## src/rtl/mem_byte_responder_pkg.sv

```systemverilog
// -----------------------------------------------------------------------------
// mem_pkg
// Shared types and helpers for the memory-side byte responder of the
// multicycle MIPS core.
//   state_e      : responder FSM states
//   lane_t       : byte-lane index within a 32-bit word
//   lane_onehot  : lane index -> one-hot byte strobe
//   lane_byte    : lane index -> byte of a word (little-endian)
// -----------------------------------------------------------------------------
package mem_pkg;

    localparam int BYTES_PER_WORD = 4;
    localparam int LANE_W         = 2;
    localparam int WORD_W         = 32;

    typedef logic [LANE_W-1:0] lane_t;

    typedef enum logic [2:0] {
        IDLE      = 3'd0,
        READ      = 3'd1,
        READ_TAIL = 3'd2,
        WRITE     = 3'd3,
        RESP      = 3'd4
    } state_e;

    // One-hot strobe for a byte lane; lane 0 is the least significant byte.
    function automatic logic [BYTES_PER_WORD-1:0] lane_onehot(input lane_t lane);
        logic [BYTES_PER_WORD-1:0] oh;
        case (lane)
            2'd0:    oh = 4'b0001;
            2'd1:    oh = 4'b0010;
            2'd2:    oh = 4'b0100;
            2'd3:    oh = 4'b1000;
            default: oh = 4'b0000;
        endcase
        return oh;
    endfunction

    // Select one byte of a word by lane, little-endian.
    function automatic logic [7:0] lane_byte(input logic [WORD_W-1:0] word, input lane_t lane);
        logic [7:0] b;
        case (lane)
            2'd0:    b = word[7:0];
            2'd1:    b = word[15:8];
            2'd2:    b = word[23:16];
            2'd3:    b = word[31:24];
            default: b = 8'h00;
        endcase
        return b;
    endfunction

endpackage

```

## src/rtl/mem_byte_responder_if.sv

```systemverilog
// -----------------------------------------------------------------------------
// mem_byte_responder_if
// Core-side request/response bundle between the MIPS control/datapath and
// the byte responder.
//   req_i/we_i/addr_i/wdata_i : word request from the core
//   busy_o                    : responder not idle
//   rsp_valid_o/rdata_o       : one-cycle completion pulse and read word
//   byte_we_o                 : one-hot strobe of the byte currently on the RAM
//   align_err_o               : request address was not word aligned
// Modports: master = core, slave = responder.
// -----------------------------------------------------------------------------
interface mem_byte_responder_if;
    import mem_pkg::*;

    logic                      req_i;
    logic                      we_i;
    logic [WORD_W-1:0]         addr_i;
    logic [WORD_W-1:0]         wdata_i;
    logic                      busy_o;
    logic                      rsp_valid_o;
    logic [WORD_W-1:0]         rdata_o;
    logic [BYTES_PER_WORD-1:0] byte_we_o;
    logic                      align_err_o;

    modport master (
        output req_i, we_i, addr_i, wdata_i,
        input  busy_o, rsp_valid_o, rdata_o, byte_we_o, align_err_o
    );

    modport slave (
        input  req_i, we_i, addr_i, wdata_i,
        output busy_o, rsp_valid_o, rdata_o, byte_we_o, align_err_o
    );

endinterface

```

## src/rtl/mem_byte_responder_byte_word_assembler.sv

```systemverilog
// -----------------------------------------------------------------------------
// byte_word_assembler
// Holds a 32-bit word and overwrites the lane(s) selected by a one-hot byte
// strobe with the incoming byte. Used for read data here; the same block
// can assemble the core's instruction register.
//   clk_i, rst_i : clock, asynchronous active-high reset (word clears to 0)
//   lane_we_i    : one-hot byte-lane write strobe
//   byte_i       : byte to insert
//   word_o       : assembled word (registered)
// -----------------------------------------------------------------------------
module byte_word_assembler
    import mem_pkg::*;
(
    input  logic                      clk_i,
    input  logic                      rst_i,
    input  logic [BYTES_PER_WORD-1:0] lane_we_i,
    input  logic [7:0]                byte_i,
    output logic [WORD_W-1:0]         word_o
);

    logic [WORD_W-1:0] word_r;
    logic [WORD_W-1:0] word_nxt_s;

    // Merge the strobed byte into its lane; unstrobed lanes keep their value
    always_comb begin
        word_nxt_s = word_r;
        for (int k = 0; k < BYTES_PER_WORD; k++) begin
            if (lane_we_i[k]) begin
                word_nxt_s[8*k +: 8] = byte_i;
            end else begin
                word_nxt_s[8*k +: 8] = word_r[8*k +: 8];
            end
        end
    end

    // Word register
    always_ff @(posedge clk_i or posedge rst_i) begin
        if (rst_i) begin
            word_r <= {WORD_W{1'b0}};
        end else begin
            word_r <= word_nxt_s;
        end
    end

    assign word_o = word_r;

endmodule

```

## src/rtl/mem_byte_responder.sv

```systemverilog
// -----------------------------------------------------------------------------
// mem_byte_responder
// Memory-side responder for the multicycle MIPS core. Each 32-bit word
// request is serialised into four byte accesses (lane 0 first) on a
// byte-wide synchronous RAM with one cycle of read latency.
//   clk_i, rst_i  : clock, asynchronous active-high reset
//   core          : core-side request/response interface (slave modport)
//   mem_addr_o    : RAM byte address
//   mem_we_o      : RAM byte write enable
//   mem_wdata_o   : RAM write byte
//   mem_rdata_i   : RAM read byte, valid the cycle after its address
// Read:  IDLE -> READ x4 -> READ_TAIL -> RESP (response 5 edges after accept)
// Write: IDLE -> WRITE x4 -> RESP              (response 4 edges after accept)
// All outputs are registered; next-cycle values are decoded from the state.
// -----------------------------------------------------------------------------
module mem_byte_responder
    import mem_pkg::*;
#(
    parameter int ADDR_W = 8,
    parameter int RD_LAT = 1
) (
    input  logic                 clk_i,
    input  logic                 rst_i,
    mem_byte_responder_if.slave  core,
    output logic [ADDR_W-1:0]    mem_addr_o,
    output logic                 mem_we_o,
    output logic [7:0]           mem_wdata_o,
    input  logic [7:0]           mem_rdata_i
);

    // Word index = RAM byte address without the lane bits.
    localparam int WIDX_W = ADDR_W - 2;

    // The strobe timing below assumes the RAM answers exactly one cycle later.
    if (RD_LAT != 1) begin : g_rd_lat_check
        $error("mem_byte_responder: RD_LAT must be 1");
    end

    state_e                    state_r;
    state_e                    state_nxt_s;
    lane_t                     cnt_r;
    lane_t                     cnt_nxt_s;
    lane_t                     cnt_inc_s;
    logic [WIDX_W-1:0]         widx_r;
    logic [WIDX_W-1:0]         widx_nxt_s;
    logic [WORD_W-1:0]         wdata_r;
    logic [WORD_W-1:0]         wdata_nxt_s;
    logic                      err_r;
    logic                      err_nxt_s;

    logic                      busy_r;
    logic                      busy_nxt_s;
    logic                      rsp_valid_r;
    logic                      rsp_valid_nxt_s;
    logic                      align_err_r;
    logic                      align_err_nxt_s;
    logic [BYTES_PER_WORD-1:0] byte_we_r;
    logic [BYTES_PER_WORD-1:0] byte_we_nxt_s;
    logic [ADDR_W-1:0]         mem_addr_r;
    logic [ADDR_W-1:0]         mem_addr_nxt_s;
    logic                      mem_we_r;
    logic                      mem_we_nxt_s;
    logic [7:0]                mem_wdata_r;
    logic [7:0]                mem_wdata_nxt_s;

    logic [WORD_W-1:0]         rdata_s;
    logic                      unused_addr_s;

    // Address bits beyond the RAM are deliberately ignored.
    assign unused_addr_s = ^core.addr_i[WORD_W-1:ADDR_W];

    assign cnt_inc_s  = cnt_r + 2'd1;
    assign busy_nxt_s = (state_nxt_s != IDLE);

    // Next-state and next-output decode
    always_comb begin
        state_nxt_s     = state_r;
        cnt_nxt_s       = cnt_r;
        widx_nxt_s      = widx_r;
        wdata_nxt_s     = wdata_r;
        err_nxt_s       = err_r;
        byte_we_nxt_s   = 4'b0000;
        rsp_valid_nxt_s = 1'b0;
        align_err_nxt_s = 1'b0;
        mem_addr_nxt_s  = mem_addr_r;
        mem_we_nxt_s    = 1'b0;
        mem_wdata_nxt_s = mem_wdata_r;

        case (state_r)
            IDLE: begin
                if (core.req_i) begin
                    widx_nxt_s     = core.addr_i[ADDR_W-1:2];
                    wdata_nxt_s    = core.wdata_i;
                    err_nxt_s      = |core.addr_i[1:0];
                    cnt_nxt_s      = 2'd0;
                    mem_addr_nxt_s = {core.addr_i[ADDR_W-1:2], 2'b00};
                    if (core.we_i) begin
                        state_nxt_s     = WRITE;
                        mem_we_nxt_s    = 1'b1;
                        mem_wdata_nxt_s = core.wdata_i[7:0];
                    end else begin
                        state_nxt_s = READ;
                    end
                end else begin
                    state_nxt_s = IDLE;
                end
            end

            READ: begin
                // The byte addressed this cycle shows up on mem_rdata_i next
                // cycle, so its strobe is registered alongside.
                byte_we_nxt_s = lane_onehot(cnt_r);
                cnt_nxt_s     = cnt_inc_s;
                if (cnt_r == 2'd3) begin
                    state_nxt_s = READ_TAIL;
                end else begin
                    state_nxt_s    = READ;
                    mem_addr_nxt_s = {widx_r, cnt_inc_s};
                end
            end

            READ_TAIL: begin
                // Lane 3 is captured at the end of this cycle.
                state_nxt_s     = RESP;
                rsp_valid_nxt_s = 1'b1;
                align_err_nxt_s = err_r;
            end

            WRITE: begin
                cnt_nxt_s = cnt_inc_s;
                if (cnt_r == 2'd3) begin
                    state_nxt_s     = RESP;
                    rsp_valid_nxt_s = 1'b1;
                    align_err_nxt_s = err_r;
                end else begin
                    state_nxt_s     = WRITE;
                    mem_we_nxt_s    = 1'b1;
                    mem_addr_nxt_s  = {widx_r, cnt_inc_s};
                    mem_wdata_nxt_s = lane_byte(wdata_r, cnt_inc_s);
                end
            end

            RESP: begin
                state_nxt_s = IDLE;
            end

            default: begin
                state_nxt_s = IDLE;
                cnt_nxt_s   = 2'd0;
            end
        endcase
    end

    // State, request context and registered outputs
    always_ff @(posedge clk_i or posedge rst_i) begin
        if (rst_i) begin
            state_r     <= IDLE;
            cnt_r       <= 2'd0;
            widx_r      <= {WIDX_W{1'b0}};
            wdata_r     <= {WORD_W{1'b0}};
            err_r       <= 1'b0;
            busy_r      <= 1'b0;
            rsp_valid_r <= 1'b0;
            align_err_r <= 1'b0;
            byte_we_r   <= 4'b0000;
            mem_addr_r  <= {ADDR_W{1'b0}};
            mem_we_r    <= 1'b0;
            mem_wdata_r <= 8'h00;
        end else begin
            state_r     <= state_nxt_s;
            cnt_r       <= cnt_nxt_s;
            widx_r      <= widx_nxt_s;
            wdata_r     <= wdata_nxt_s;
            err_r       <= err_nxt_s;
            busy_r      <= busy_nxt_s;
            rsp_valid_r <= rsp_valid_nxt_s;
            align_err_r <= align_err_nxt_s;
            byte_we_r   <= byte_we_nxt_s;
            mem_addr_r  <= mem_addr_nxt_s;
            mem_we_r    <= mem_we_nxt_s;
            mem_wdata_r <= mem_wdata_nxt_s;
        end
    end

    // Read bytes land in their lane at the end of their strobe cycle.
    byte_word_assembler u_rdata_asm (
        .clk_i     (clk_i),
        .rst_i     (rst_i),
        .lane_we_i (byte_we_r),
        .byte_i    (mem_rdata_i),
        .word_o    (rdata_s)
    );

    assign core.busy_o      = busy_r;
    assign core.rsp_valid_o = rsp_valid_r;
    assign core.align_err_o = align_err_r;
    assign core.byte_we_o   = byte_we_r;
    assign core.rdata_o     = rdata_s;
    assign mem_addr_o       = mem_addr_r;
    assign mem_we_o         = mem_we_r;
    assign mem_wdata_o      = mem_wdata_r;

endmodule

```

## src/flat_wrapper.sv

```systemverilog
// flat-port wrapper written by rule: the top's interface ports become plain ports
module mem_byte_responder_flat import mem_pkg::*;
#(
    parameter int ADDR_W = 8,
    parameter int RD_LAT = 1
)
  (clk_i, rst_i, mem_addr_o, mem_we_o, mem_wdata_o, mem_rdata_i, core_req_i, core_we_i, core_addr_i, core_wdata_i, core_busy_o, core_rsp_valid_o, core_rdata_o, core_byte_we_o, core_align_err_o);
  mem_byte_responder_if core_i ();
  input  logic clk_i;
  input  logic rst_i;
  output logic [ADDR_W-1:0] mem_addr_o;
  output logic mem_we_o;
  output logic [7:0] mem_wdata_o;
  input  logic [7:0] mem_rdata_i;
  input wire logic [$bits(core_i.req_i)-1:0] core_req_i;
  input wire logic [$bits(core_i.we_i)-1:0] core_we_i;
  input wire logic [$bits(core_i.addr_i)-1:0] core_addr_i;
  input wire logic [$bits(core_i.wdata_i)-1:0] core_wdata_i;
  output wire logic [$bits(core_i.busy_o)-1:0] core_busy_o;
  output wire logic [$bits(core_i.rsp_valid_o)-1:0] core_rsp_valid_o;
  output wire logic [$bits(core_i.rdata_o)-1:0] core_rdata_o;
  output wire logic [$bits(core_i.byte_we_o)-1:0] core_byte_we_o;
  output wire logic [$bits(core_i.align_err_o)-1:0] core_align_err_o;
  assign core_i.req_i = core_req_i;
  assign core_i.we_i = core_we_i;
  assign core_i.addr_i = core_addr_i;
  assign core_i.wdata_i = core_wdata_i;
  assign core_busy_o = core_i.busy_o;
  assign core_rsp_valid_o = core_i.rsp_valid_o;
  assign core_rdata_o = core_i.rdata_o;
  assign core_byte_we_o = core_i.byte_we_o;
  assign core_align_err_o = core_i.align_err_o;
  mem_byte_responder #(.ADDR_W(ADDR_W), .RD_LAT(RD_LAT)) u_core (.clk_i(clk_i), .rst_i(rst_i), .core(core_i), .mem_addr_o(mem_addr_o), .mem_we_o(mem_we_o), .mem_wdata_o(mem_wdata_o), .mem_rdata_i(mem_rdata_i));
endmodule
```

## config.mk

```make
export PLATFORM = ihp-sg13g2
export DESIGN_NAME = mem_byte_responder_flat
export DESIGN_NICKNAME = d
export VERILOG_FILES = /design/src/rtl/mem_byte_responder_pkg.sv /design/src/rtl/mem_byte_responder_if.sv /design/src/rtl/mem_byte_responder_byte_word_assembler.sv /design/src/rtl/mem_byte_responder.sv /design/src/flat_wrapper.sv
export SDC_FILE = /design/constraint.sdc
export NUM_CORES = 1
export LEC_CHECK = 0
export BUFFER_PORTS_ARGS = -buffer_cell sg13g2_buf_2
export CORE_ASPECT_RATIO = 0.6
export CORE_UTILIZATION = 56
export DETAILED_ROUTE_END_ITERATION = 7
export PLACE_DENSITY_LB_ADDON = 0.15
export RECOVER_POWER = 50
export SYNTH_ARGS = -nofsm -noshare
export SYNTH_HDL_FRONTEND = slang
export SYNTH_SLANG_ARGS = --single-unit
```

## constraint.sdc

```tcl
create_clock -name clk_i -period 3.6 [get_ports clk_i]
set_input_delay 0 -clock clk_i [delete_from_list [all_inputs] [get_ports clk_i]]
set_output_delay 0 -clock clk_i [all_outputs]
set_load 0.02 [all_outputs]
```

## ihp-sg13g2_excerpts/config.mk

```make
# Excerpt of ihp-sg13g2/config.mk
# A value set with ?= is a default, which the design's own settings replace.
export DONT_USE_CELLS += \
sg13g2_lgcp_1 \
sg13g2_sighold \
sg13g2_slgcp_1 \
sg13g2_dfrbp_2
export CORE_MARGIN ?= 17.5
export PLACE_DENSITY ?= 0.65
export MIN_ROUTING_LAYER    ?= Metal2
export MAX_ROUTING_LAYER    ?= Metal5
```

## ihp-sg13g2_excerpts/tech.lef

```lef
# Excerpt of ihp-sg13g2/lef/sg13g2_tech.lef
LAYER Metal1
  TYPE ROUTING ;
  DIRECTION HORIZONTAL ;
  PITCH 0.42 ;
  WIDTH 0.16 ;
END Metal1
LAYER Metal2
  TYPE ROUTING ;
  DIRECTION VERTICAL ;
  PITCH 0.48 ;
  WIDTH 0.20 ;
END Metal2
LAYER Metal3
  TYPE ROUTING ;
  DIRECTION HORIZONTAL ;
  PITCH 0.42 ;
  WIDTH 0.20 ;
END Metal3
LAYER Metal4
  TYPE ROUTING ;
  DIRECTION VERTICAL ;
  PITCH 0.48 ;
  WIDTH 0.20 ;
END Metal4
LAYER Metal5
  TYPE ROUTING ;
  DIRECTION HORIZONTAL ;
  PITCH 0.42 ;
  WIDTH 0.20 ;
END Metal5
# Excerpt of ihp-sg13g2/lef/sg13g2_stdcell.lef
SITE CoreSite
  CLASS CORE ;
  SIZE 0.48 BY 3.78 ;
END CoreSite
```

## ihp-sg13g2_excerpts/setRC.tcl

```tcl
# Excerpt of ihp-sg13g2/setRC.tcl
# Resistance in kohm and capacitance in pF, per um of wire. Final timing uses extracted values instead.
set_layer_rc -layer Metal2 -resistance 2.53519E-03 -capacitance 1.69121E-04
set_layer_rc -layer Metal3 -resistance 1.54329E-03 -capacitance 1.82832E-04
set_layer_rc -layer Metal4 -resistance 6.31424E-04 -capacitance 1.66454E-04
set_layer_rc -layer Metal5 -resistance 6.84051E-04 -capacitance 8.57431E-05
set_wire_rc -signal -resistance 2.07259E-03 -capacitance 1.73072E-04
set_wire_rc -clock -resistance 2.48603E-03 -capacitance 1.44812E-04
```

## ihp-sg13g2_excerpts/cells.lib

```liberty
/* Excerpt of the cell library that the flow read, with its values unchanged. Cells: for some kinds
   of gate, the type with the most total area after synthesis (run 1). It also covers part of the
   worst setup path after synthesis (run 1). Some of that path's arcs have their delay table, with
   only the index points near the path's slews and loads. Where several tables fit an arc's edges,
   the slowest sets its delay; tables that set no delay on this path are left out. Other cells,
   attributes and tables are omitted. */
/* ihp-sg13g2/lib/sg13g2_stdcell_typ_1p20V_25C.lib */
library (sg13g2_stdcell_typ_1p20V_25C) {
  delay_model : table_lookup;
  capacitive_load_unit (1,pf);
  leakage_power_unit : "1pW";
  time_unit : "1ns";
  voltage_unit : "1V";
  input_threshold_pct_fall : 50;
  input_threshold_pct_rise : 50;
  nom_temperature : 25;
  nom_voltage : 1.2;
  output_threshold_pct_fall : 50;
  output_threshold_pct_rise : 50;
  slew_lower_threshold_pct_fall : 20;
  slew_lower_threshold_pct_rise : 20;
  slew_upper_threshold_pct_fall : 80;
  slew_upper_threshold_pct_rise : 80;
  operating_conditions (sg13g2_stdcell_typ_1p20V_25C) {
    process : 1;
    temperature : 25;
    voltage : 1.2;
  }
  lu_table_template (TIMING_DELAY_7x7ds1) {
    variable_1 : input_net_transition;
    variable_2 : total_output_net_capacitance;
  }
  cell (sg13g2_a22oi_1) {
    area : 10.8486;
    pin (Y) {
      direction : "output";
      function : "!((A1*A2)+(B1*B2))";
      timing () {
        related_pin : "B2";
        timing_sense : negative_unate;
        timing_type : combinational;
        when : "(A1 * !A2)";
        cell_rise (TIMING_DELAY_7x7ds1) {
          index_1 ("0.0186, 0.0966");
          index_2 ("0.001, 0.0234, 0.039");
          values ( \
            "0.0488768, 0.181292, 0.271338", \
            "0.0767183, 0.216653, 0.307048" \
          );
        }
      }
    }
    pin (A1) {
      direction : "input";
      capacitance : 0.00310361;
    }
    pin (A2) {
      direction : "input";
      capacitance : 0.00309569;
    }
    pin (B1) {
      direction : "input";
      capacitance : 0.00303787;
    }
    pin (B2) {
      direction : "input";
      capacitance : 0.00301539;
    }
  }
  cell (sg13g2_buf_8) {
    area : 23.5872;
    cell_leakage_power : 692.69;
    pin (X) {
      direction : "output";
      function : "A";
      timing () {
        related_pin : "A";
        timing_sense : positive_unate;
        timing_type : combinational;
        cell_rise (TIMING_DELAY_7x7ds1) {
          index_1 ("0.0966, 0.174");
          index_2 ("0.001, 0.1872");
          values ( \
            "0.0936785, 0.167695", \
            "0.118276, 0.194256" \
          );
        }
      }
    }
    pin (A) {
      direction : "input";
      capacitance : 0.00856578;
    }
  }
  cell (sg13g2_dfrbpq_1) {
    area : 48.9888;
    cell_leakage_power : 510.516;
    pin (Q) {
      direction : "output";
      function : "IQ";
      timing () {
        related_pin : "CLK";
        timing_sense : non_unate;
        timing_type : rising_edge;
        cell_rise (TIMING_DELAY_7x7ds1) {
          index_1 ("0.0186, 0.0966");
          index_2 ("0.0234, 0.039");
          values ( \
            "0.221556, 0.264872", \
            "0.259702, 0.303134" \
          );
        }
      }
    }
    pin (CLK) {
      direction : "input";
      capacitance : 0.00276968;
    }
    pin (D) {
      direction : "input";
      capacitance : 0.00141962;
    }
    pin (RESET_B) {
      direction : "input";
      capacitance : 0.00508666;
    }
    ff (IQ,IQN) {
      clear : "RESET_B'";
      clocked_on : "CLK";
      next_state : "D";
    }
  }
  cell (sg13g2_inv_1) {
    area : 5.4432;
    cell_leakage_power : 63.0032;
    pin (Y) {
      direction : "output";
      function : "!(A)";
      timing () {
        related_pin : "A";
        timing_sense : negative_unate;
        timing_type : combinational;
        cell_fall (TIMING_DELAY_7x7ds1) {
          index_1 ("0.0186, 0.0966");
          index_2 ("0.001, 0.0234");
          values ( \
            "0.0198838, 0.0721482", \
            "0.0396842, 0.11785" \
          );
        }
      }
    }
    pin (A) {
      direction : "input";
      capacitance : 0.00286745;
    }
  }
  cell (sg13g2_mux2_1) {
    area : 18.144;
    cell_leakage_power : 246.339;
    pin (X) {
      direction : "output";
      function : "(!S*A0)+(S*A1)";
    }
    pin (A0) {
      direction : "input";
      capacitance : 0.00278055;
    }
    pin (A1) {
      direction : "input";
      capacitance : 0.00288461;
    }
    pin (S) {
      direction : "input";
      capacitance : 0.00505031;
    }
  }
}
```

# Word-level counts from Yosys, hierarchy flattened
# Cells that the tools add are included.
# totals
regBits	100
latchBits	0
ramBits	0
romBits	0
inputBits	76
out_inout_bits	56
word_cells	70
memories	0
# classes
addsub	1
multipliers	0
div	0
magnitude_cmp	0
eq_ne	14
shift	0
muxes	25
n_bitwise	1
n_reduce_logical	13
# op_table
op	n
two-way mux 8 bit	5
case mux 8 bit (2 select lines)	2
case mux 8 bit (4 select lines)	1
case mux 4 bit (4 select lines)	1
case mux 3 bit (4 select lines)	1
== test 2 bit, second input constant	4
two-way mux 2 bit	4
inequality test 2 bit, second input constant	4
== test 3 x 2 -> 1 bit, second input constant	2
case mux 1 bit (2 select lines)	3
case mux 2 bit (3 select lines)	1
OR reduction 2 bit	3
two-way mux 1 bit	5
== test 2 x 1 -> 1 bit, second input constant	2
zero test 2 bit	2
two-way mux 4 bit	1
AND reduction 2 bit	2
AND reduction 4 bit	1
nonzero test 2 bit	2
== test 3 x 1 -> 1 bit, second input constant	1
== test 3 bit, second input constant	1
zero test 3 bit	1
two-way mux 3 bit	1
AND reduction 3 bit	1
3 further kinds	3

# Logic depth before layout (Yosys ltp)
# Gate-level depths: netlist (run 1).
# depth
word_depth	5
mapped_depth	7

# Hierarchy
# From an unflattened synthesis (run 1), not the netlist that was laid out.
# unflattened
cells_unflattened	266
area_unflattened_um2	7692.9
# modules_own_cells
mod	instances	cells_each	area_per_inst_um2
mem_byte_responder	1	197	5357.8
byte_word_assembler	1	69	2335.1

# Least setup slack after synthesis (run 1)
# OpenSTA, ideal clock, no wires.
# synth_timing
kind	register -> register
startpoint	register u_core.core.rsp_valid_o (netlist name)
endpoint	register u_core.mem_wdata_r[0], in the netlist u_core.mem_wdata_o[0]
setup_ns	0.122
arrival_time_ns	0.938
slack_ns	2.540
path_stages_with_launch	8
cell_sequence	dfrbpq_1 buf_8 nand3b_1 buf_4 inv_1 a22oi_1 buf_4 mux2_1
# synth_rtl
item	line_no	source
end signal: assignment	mem_byte_responder.sv:181	mem_wdata_r <= mem_wdata_nxt_s;
end: declaration	mem_byte_responder.sv:63	logic [7:0] mem_wdata_r;

# Worst setup path after layout (run 1)
# layout_timing
startpoint	register u_core.state_r[1]
endpoint	register u_core.wdata_r[5]
# layout_via
elab_chain_len	2
# layout_lines
item	line_no	source
start: declaration	mem_byte_responder.sv:39	state_e state_r;
start signal: assignment	mem_byte_responder.sv:170	state_r <= state_nxt_s;
zero test 3 bit	mem_byte_responder.sv:89	case (state_r)
AND reduction 2 bit (no source line)	--	
end signal: assignment	mem_byte_responder.sv:160	wdata_r <= {WORD_W{1'b0}};
end signal: assignment	mem_byte_responder.sv:173	wdata_r <= wdata_nxt_s;
end: declaration	mem_byte_responder.sv:46	logic [WORD_W-1:0] wdata_r;
# No other way between the ends.
# A chain may end at the register's enable or synchronous reset.

# Use of the excerpt's cells after synthesis (run 1)
# synth_cell_usage
cell	n	total_area_um2
dfrbpq_1	99	4849.9
mux2_1	98	1778.1
buf_8	3	70.8
inv_1	10	54.4
a22oi_1	3	32.5
other types (18)	53	734.8
all cells	266	7520.6

# Slew, load and delay along the worst setup path after synthesis (run 1)
# OpenSTA, ideal clock, no wires.
# synth_path_start
kind	register -> register
launch_clk_at_ns	0.0000
# synth_arcs
cell	pins	edges	input_slew_ns	fanout	load_cap_pF	cell_delay_ns
dfrbpq_1	CLK->Q	rise->rise	0.0000	2	0.0287	0.2272
buf_8	A->X	rise->rise	0.1244	8	0.0308	0.1145
nand3b_1	A_N->Y	rise->rise	0.0335	1	0.0039	0.0695
buf_4	A->X	rise->rise	0.0500	9	0.0437	0.1227
inv_1	A->Y	rise->fall	0.0605	1	0.0030	0.0363
a22oi_1	B2->Y	fall->rise	0.0239	1	0.0039	0.0677
buf_4	A->X	rise->rise	0.0783	10	0.0468	0.1406
mux2_1	S->X	rise->fall	0.0642	1	0.0014	0.1594
# synth_capture
arrival_time_ns	0.9379
required_time_ns	3.4779
slack_ns	2.5400

==> results.cfg, run 1 <==
[setup_path]
end_kind = flop
rr_worst_depth = 5
cp_max_fo = 8
cp.required_ps = 3780
regToRegSetupSlack_ps = 2240
cp.arrival_ps = 1540
cp-start-kind = flop
reg2reg_to = u_core.wdata_r[5]$_DFFE_PP0P_
worstSetupPathType = reg2reg
r2r-start = u_core.state_r[1]$_DFF_PP0_

[logic_synthesis]
yosysTopAreaCellShare_pct = 64.5
synth_nets = 342
avgSynthCellArea_um2 = 28.3
syn_inst = 266
synth_area_leader_cell = dfrbpq_1
synth_area_leaders = dfrbpq_1, mux2_1, mux4_1
synth_cell_types = 23
syn_area_um2 = 7520
yosysSeqAreaShare_pct = 64.5
yosys_warnings = 1
synth_seq_cells = 99

[hold_path]
min_from = core_we_i
hold_class = in2reg
hold_end = u_core.mem_wdata_o[7]$_DFFE_PP0P_
worstHoldPathCells = 3

[cts]
htreeDepth = 4
cts-buffers-inserted = 17
clk_latency_ps = 290
cts_buffer_depth = 2
cts_tree = built
cts_setup_buffers = 0
clkSinkCount = 99
ctsRootBufferMaster = buf_8
clkTransAtPathRegs_ps = 30

[floorplan]
die_x_um = 185
rows = 23
die-area_um2 = 23000
core_area_um2 = 13000
taps = 0
io_pins = 132
die_height_um = 125
initial_core_util_pct = 57.9

[cells_and_area]
post-route-util_pct = 77.5
seq_area_um2 = 4850
fillers = 471
multiInputGateArea_um2 = 2420
drive_gt1_share_pct = 16.7
finalInstanceArea_um2 = 10100
n_antenna_cell = 0
fin_nets = 533
syn_to_final_growth_pct = 33.7

[timing]
slew_violations = 0
period_share_pct = 37.8
clock.fmax_mhz = 734
holdWs_ps = 59.5
worst_pin_slew_ps = 314
worst_slew_margin_rel_pct = 87.5
drv_fanout = 1
hold_violations = 0
skew_ps = 4.33
fin_crit_ps = 1360
rsz0062_at_grt = false
finalSetupViolations = 0
tns_ps = 0

[route]
post_drt_wl_per_cell_um = 28.6
drtPass1Iterations = 4
wl_metal2_mm = 7.15
drc_errors = 0
viasPerCell = 5.57
initialDrtViolationCount = 121
topRoutingLayerUsed = Metal4
wl_mm = 13.4
dr_wl_metal3_mm = 6.17
ant_nets = 0
vias = 2609
route.metal4.wl_um = 56

[power_and_ir_drop]
ir_drop_mv = 2.57
p_total_mw = 4.65
p_leak_nw = 281
power_density_nw_per_um2 = 462

[global_route]
antenna_found_initial = 0
grt_max_degree = 17
grt_remaining_overflow = 0
grt_pass1_vias = 3018
grt_pass1_wl_mm = 21.0
grtUsageTotal_pct = 8.12

[placement]
dpl.hpwl_mm = 9.75
postPlaceCellArea_um2 = 8520
port_buffers = 107
gp_congestion = 0.498

[outcome]
outcome = finished with violations
violations = fanout limit

[job]
cap_violations = 0
[power breakdown]
group / total, mW / switching, mW / internal, mW
registers: 2.42 / 0.186 / 2.23
logic: 1.22 / 0.545 / 0.679
clock network: 1.00 / 0.327 / 0.675
[cells by family after synthesis]
kind of cell | share of synthesized area, %
buffers and inverters | 3.28
muxes | 27.7
and+or+nand+nor | 3.14
DFF | 64.5
AOI/OAI and AO/OA | 1.40
[worst max path at each step]
| stage | from | to | slack, ps | depth (start not counted) |
|---|---|---|---|---|
| global placement | u_core.cnt_r[0]$_DFFE_PP0P_ | u_core.mem_wdata_o[5]$_DFFE_PP0P_ | 2260 | 5 |
| finish | u_core.state_r[1]$_DFF_PP0_ | u_core.wdata_r[5]$_DFFE_PP0P_ | 2240 | 5 |
| floorplan | rst_i | u_core.cnt_r[0]$_DFFE_PP0P_ | 1690 | 1 |
| detailed placement | u_core.state_r[1]$_DFF_PP0_ | u_core.wdata_r[2]$_DFFE_PP0P_ | 2240 | 5 |
| CTS | u_core.state_r[1]$_DFF_PP0_ | u_core.wdata_r[2]$_DFFE_PP0P_ | 2210 | 5 |
| global route | u_core.state_r[1]$_DFF_PP0_ | u_core.wdata_r[2]$_DFFE_PP0P_ | 2100 | 5 |
[timing repair]
| item | CTS | global route |
|---|---|---|
| resized for setup | 0 | 0 |
| endpoints found under the hold margin | 86 | 0 |
| hold buffers | 49 | 0 |
[cell usage after synthesis, drive strengths merged]
cell    instances
o21ai           5
dfrbpq         99
mux4            8
nor3            5
nor2            5
buf            15
nand3           2
a22oi           3
mux2           98
nand2           4
nor2b           3
inv            10
and2            3
nand3b          1
a21oi           3
nand2b          2
[registers in the layout, summed over array words and instances, names as in the netlist]
register	flops
u_core.err_r	1
u_core.mem_wdata_o	8
u_core.core.rsp_valid_o	1
u_core.state_r	2
u_core.core.align_err_o	1
u_core.widx_r	6
u_core.core.busy_o	1
u_core.mem_we_o	1
u_core.mem_addr_o	8
u_core.cnt_r	2
u_core.core.byte_we_o	4
u_core.u_rdata_asm.word_o	32
u_core.wdata_r	32
[critical path, stage by stage, from the launching register on]
cell and delay (ps):
dfrbpq_1 240, nor2_2 110, and2_1 160, buf_1 220, buf_1 290, mux2_1 220
[placed cells by master (no fill, tap or decap)]
master	instances
nor2_2	2
nand2_2	1
buf_1	82
buf_16	16
mux4_1	8
a22oi_1	3
nor2b_2	1
o21ai_1	5
nor2b_1	2
nand3_1	2
nand3b_1	1
inv_1	23
a21oi_1	3
nor3_1	4
mux2_1	98
nor3_2	1
and2_1	3
nand2_1	3
nand2b_1	2
nor2_1	3
dfrbpq_1	99
buf_2	56
dlygate4sd3_1	49
buf_8	1
[layer usage]
layer   up-vias  GRT usage, %
Metal5        -             0
Metal4        0             0
Metal3       16          13.6
Metal2     1165          19.5
Metal1     1428             -
[stage by stage]
step | setup WS [ps] | cells
after floorplan | 1690 | 266
after global placement | 2260 | 389
after detailed placement | 2240 | 389
after CTS | 2210 | 468
after global routing | 2100 | 468
final | 2240 | 468
[cell type report]
type	count	area share, %
sequential	99	48.2
multi-input combinational	142	24.1
timing repair buffer	187	18.9
clock buffer	17	7.45
clock inverter	13	0.704
inverter	10	0.542
(Power assumes the default switching activity.)
==> run 2: changes to the inputs <==
Settings changed: CORE_UTILIZATION 56 to 47.
Clock period 3.6 ns to 1.2 ns, I/O delays scaled along.
==> results.cfg, run 2 (same netlist as run 1, synthesis figures left out) <==
[route]
initialDrtViolationCount = 98
post_drt_wl_per_cell_um = 28.4
vias = 2601
ant_nets = 0
wl_mm = 13.5
viasPerCell = 5.46
drtPass1Iterations = 4
drc_errors = 0

[floorplan]
die_x_um = 198
die_height_um = 133
initial_core_util_pct = 48.9
io_pins = 132
rows = 25
taps = 0
core_area_um2 = 15400
die-area_um2 = 26400

[setup_path]
cp.arrival_ps = 1280
cp-start-kind = flop
path_cells = nor2_2 > and2_1 > buf_2 > buf_1 > mux2_1
r2r-start = u_core.state_r[1]$_DFF_PP0_
critPathTopFamily = buffers and inverters
cp_slowest_cell = dfrbpq_1
end_kind = flop
cpPeakStageDelay_ps = 240
worstSetupPathType = reg2reg
crit_start = u_core.state_r[1]$_DFF_PP0_
cp_max_fo = 8
cp.required_ps = 1380
path_buf_inv = 2
regToRegSetupSlack_ps = 100
rr_worst_depth = 5
reg2reg_to = u_core.wdata_r[23]$_DFFE_PP0P_

[cts]
cts_buffer_depth = 2
cts_tree = built
cts-buffers-inserted = 17
htreeDepth = 4
clk_latency_ps = 300
clkSinkCount = 99
ctsRootBufferMaster = buf_8
clkTransAtPathRegs_ps = 30

[cells_and_area]
fin_nets = 541
drive_gt1_share_pct = 23.5
n_antenna_cell = 0
post-route-util_pct = 66.4
syn_to_final_growth_pct = 35.8
final_common_cell = dfrbpq_1
fillers = 675
layout_common_cells = dfrbpq_1, mux2_1, buf_2, buf_1, dlygate4sd3_1

[timing]
period_share_pct = 91.7
tns_ps = 0
slew_violations = 0
finalSetupViolations = 0
drv_fanout = 1
clock.fmax_mhz = 909
worst_pin_slew_ps = 299
skew_ps = 6.16
worst_slew_margin_rel_pct = 88.1
rsz0062_at_grt = false
hold_violations = 0
fin_crit_ps = 1100

[power_and_ir_drop]
ir_drop_mv = 11.3
power_density_nw_per_um2 = 1380
p_leak_nw = 420

[hold_path]
worstHoldPathCells = 4
hold_class = in2reg
hold_end = u_core.mem_wdata_o[7]$_DFFE_PP0P_
min_from = core_we_i

[placement]
port_buffers = 107
dpl.hpwl_mm = 10.2
gp_congestion = 0.499

[global_route]
grt_pass1_vias = 3021
grt_pass1_wl_mm = 20.8
grt_max_degree = 17
antenna_found_initial = 0
grt_remaining_overflow = 0
grtUsageTotal_pct = 7.13

[outcome]
violations = fanout limit
outcome = finished with violations

[job]
cap_violations = 0
-- run 2: cell types whose count changed in the layout (fill, tap and decap cells not counted), sizes merged --
cell / before / now
buf: 155 / 163
-- run 2: cell type report --
type	instances	area (um2)	area share [%]
Clock inverter	13	70.8	0.693
Multi-Input combinational cell	142	2420	23.7
Timing Repair Buffer	195	2070	20.2
Sequential cell	99	4850	47.5
Clock buffer	17	749	7.34
Inverter	10	54.4	0.533
-- run 2: layer usage --
layer | vias up | GRT usage (%) | wire length (um)
Metal1 | 1446 | - | -
Metal2 | 1155 | 16.6 | 6970
Metal3 | 0 | 12.3 | 6560
Metal4 | 0 | 0 | 0
Metal5 | - | 0 | 0
-- run 2: worst register-to-register path: stages (launching register included) --
cell and delay [ps]:
dfrbpq_1 240, nor2_2 100, and2_1 130, buf_2 160, buf_1 170, mux2_1 190
-- run 2: power by group --
| group | internal [mW] | switching (mW) |
|---|---|---|
| clock network | 2.03 | 0.985 |
| logic | 2.20 | 1.60 |
| registers | 6.69 | 0.599 |
-- run 2: repair_timing --
item,CTS,global route
resized for setup,0,0
setup buffers,0,1
endpoints found under the setup margin,0,6
endpoints found under the hold margin,84,0
hold buffers,49,0
-- run 2: worst max-delay path by stage --
| stage | end | depth (start not counted) |
|---|---|---|
| final | u_core.wdata_r[23]$_DFFE_PP0P_ | 5 |
| after global routing | u_core.wdata_r[31]$_DFFE_PP0P_ | 5 |
| after CTS | u_core.mem_wdata_o[3]$_DFFE_PP0P_ | 5 |
| after detailed placement | u_core.mem_wdata_o[3]$_DFFE_PP0P_ | 5 |
| after global placement | u_core.mem_wdata_o[5]$_DFFE_PP0P_ | 5 |
| after floorplan | u_core.cnt_r[0]$_DFFE_PP0P_ | 1 |
-- run 2: per-stage QoR --
stage	std cells	setup slack (ps)	power, mW	instance area [um2]	hold slack [ps]
after floorplan	266	127	9.92	7520	122
after global placement	396	126	11.1	8640	187
after detailed placement	396	98.3	11.2	8640	189
after CTS	475	70.2	14.3	10300	86.3
after global routing	476	16.3	14.8	10200	96.3
final	476	100	14.1	10200	114
==> run 3: changes to the inputs <==
Settings changed: CORE_UTILIZATION 47 to 45.
==> results.cfg, run 3 (same netlist as run 1, synthesis figures left out) <==
[route]
initialDrtViolationCount = 74
post_drt_wl_per_cell_um = 28.5
viasPerCell = 5.57
drc_errors = 0
drtPass1Iterations = 4
ant_nets = 0
vias = 2670
wl_mm = 13.6

[outcome]
outcome = finished with violations
violations = fanout limit

[global_route]
grt_remaining_overflow = 0
grt_pass1_wl_mm = 21.3
grt_max_degree = 17
grtUsageTotal_pct = 7.03
antenna_found_initial = 0
grt_pass1_vias = 3083

[cts]
cts_buffer_depth = 2
clkSinkCount = 99
cts-buffers-inserted = 17
cts_tree = built
clk_latency_ps = 290
clkTransAtPathRegs_ps = 30
htreeDepth = 4
ctsRootBufferMaster = buf_8
cts_setup_buffers = 0

[hold_path]
min_from = core_we_i
hold_class = in2reg

[cells_and_area]
final_common_cell = dfrbpq_1
drive_gt1_share_pct = 18.2
multiInputGateArea_um2 = 2420
fillers = 795
syn_to_final_growth_pct = 35.3
seq_area_um2 = 4850
n_antenna_cell = 0
fin_nets = 544
layout_common_cells = dfrbpq_1, mux2_1, buf_1, buf_2, dlygate4sd3_1

[timing]
skew_ps = 5.03
holdWs_ps = 101
tns_ps = 0
worst_pin_slew_ps = 310
drv_fanout = 1
clock.fmax_mhz = 920
fin_crit_ps = 1090
hold_violations = 0
slew_violations = 0
period_share_pct = 90.6
worst_slew_margin_rel_pct = 87.6
finalSetupViolations = 0
rsz0062_at_grt = false

[setup_path]
cp.depth = 5
path_cells = nor2_1 > and2_1 > buf_2 > buf_2 > mux2_1
rr_worst_depth = 5
critPathTopFamily = buffers and inverters
cpPeakStageDelay_ps = 220
r2r-start = u_core.state_r[1]$_DFF_PP0_
crit_start = u_core.state_r[1]$_DFF_PP0_
worstSetupPathType = reg2reg
cp_max_fo = 8
reg2reg_to = u_core.wdata_r[21]$_DFFE_PP0P_
path_buf_inv = 2
cp.required_ps = 1380
cp.arrival_ps = 1260
path_common_cell = buf_2
regToRegSetupSlack_ps = 110
end_kind = flop
cp-start-kind = flop
crit_end = u_core.wdata_r[21]$_DFFE_PP0P_
cp_slowest_cell = dfrbpq_1

[placement]
port_buffers = 107
gp_congestion = 0.508
dpl.hpwl_mm = 10.2

[floorplan]
core_area_um2 = 16400
initial_core_util_pct = 45.9
io_pins = 132
taps = 0
rows = 26
die_height_um = 135
die_x_um = 202
die-area_um2 = 27300

[job]
cap_violations = 0

[power_and_ir_drop]
ir_drop_mv = 19.2
power_density_nw_per_um2 = 1370
p_leak_nw = 474
## run 3: cell count changes in the layout (fill, tap and decap cells not counted), sizes merged
cell and change:
dlygate4sd3 +1, buf +2
## run 3: power by group
group          switching [mW]  internal, mW
clock                   0.976          2.03
sequential              0.571          6.69
combinational            1.62          2.09
total                    3.17          10.8
## run 3: area by class of cell
cell class / count / area share, %
repair buffers: 198 / 20.0
flip-flops and latches: 99 / 47.7
multi-input cells: 142 / 23.8
clock buffers: 17 / 7.36
inverters: 10 / 0.535
clock inverters: 13 / 0.695
## run 3: routing by layer
metal	wire length, um	GRT usage [%]
Metal5	0	0
Metal4	40	0
Metal3	6490	11.8
Metal2	7110	16.9
## run 3: worst min path at each step
| stage | endpoint | slack (ps) | cells past startpoint |
|---|---|---|---|
| after floorplan | u_core.core.busy_o$_DFF_PP0_ | 120 | 2 |
| after global placement | u_core.wdata_r[27]$_DFFE_PP0P_ | 190 | 2 |
| after detailed placement | u_core.wdata_r[10]$_DFFE_PP0P_ | 190 | 2 |
| after CTS | u_core.mem_wdata_o[0]$_DFFE_PP0P_ | 90 | 4 |
| after global routing | u_core.mem_wdata_o[1]$_DFFE_PP0P_ | 110 | 4 |
| final | u_core.mem_wdata_o[0]$_DFFE_PP0P_ | 100 | 4 |
## run 3: what timing repair did
item	in CTS	in global routing
hold buffers	50	0
hold endpoints to repair	85	0
gates resized for setup	0	0
## run 3: through the flow
stage / setup slack, ps / instance area [um2] / utilization (%) / instances / total power [mW]
5_1_grt: 56.4 / 10200 / 62.2 / 479 / 14.6
2_1_floorplan: 127 / 7520 / - / 266 / 9.92
3_5_place_dp: 149 / 8640 / 52.8 / 399 / 11.2
3_3_place_gp: 156 / 8640 / 52.8 / 399 / 11.1
6_report: 113 / 10200 / 62.2 / 479 / 14.0
4_1_cts: 143 / 10300 / 62.8 / 479 / 14.3
## run 3: worst reg2reg max path: cells and delay by family, from the launching register on
| family | cells | stage delay (ps) |
|---|---|---|
| buffers and inverters | 2 | 320 |
| multiplexers | 1 | 180 |
| flip-flops | 1 | 220 |
| AND/OR/NAND/NOR | 2 | 250 |
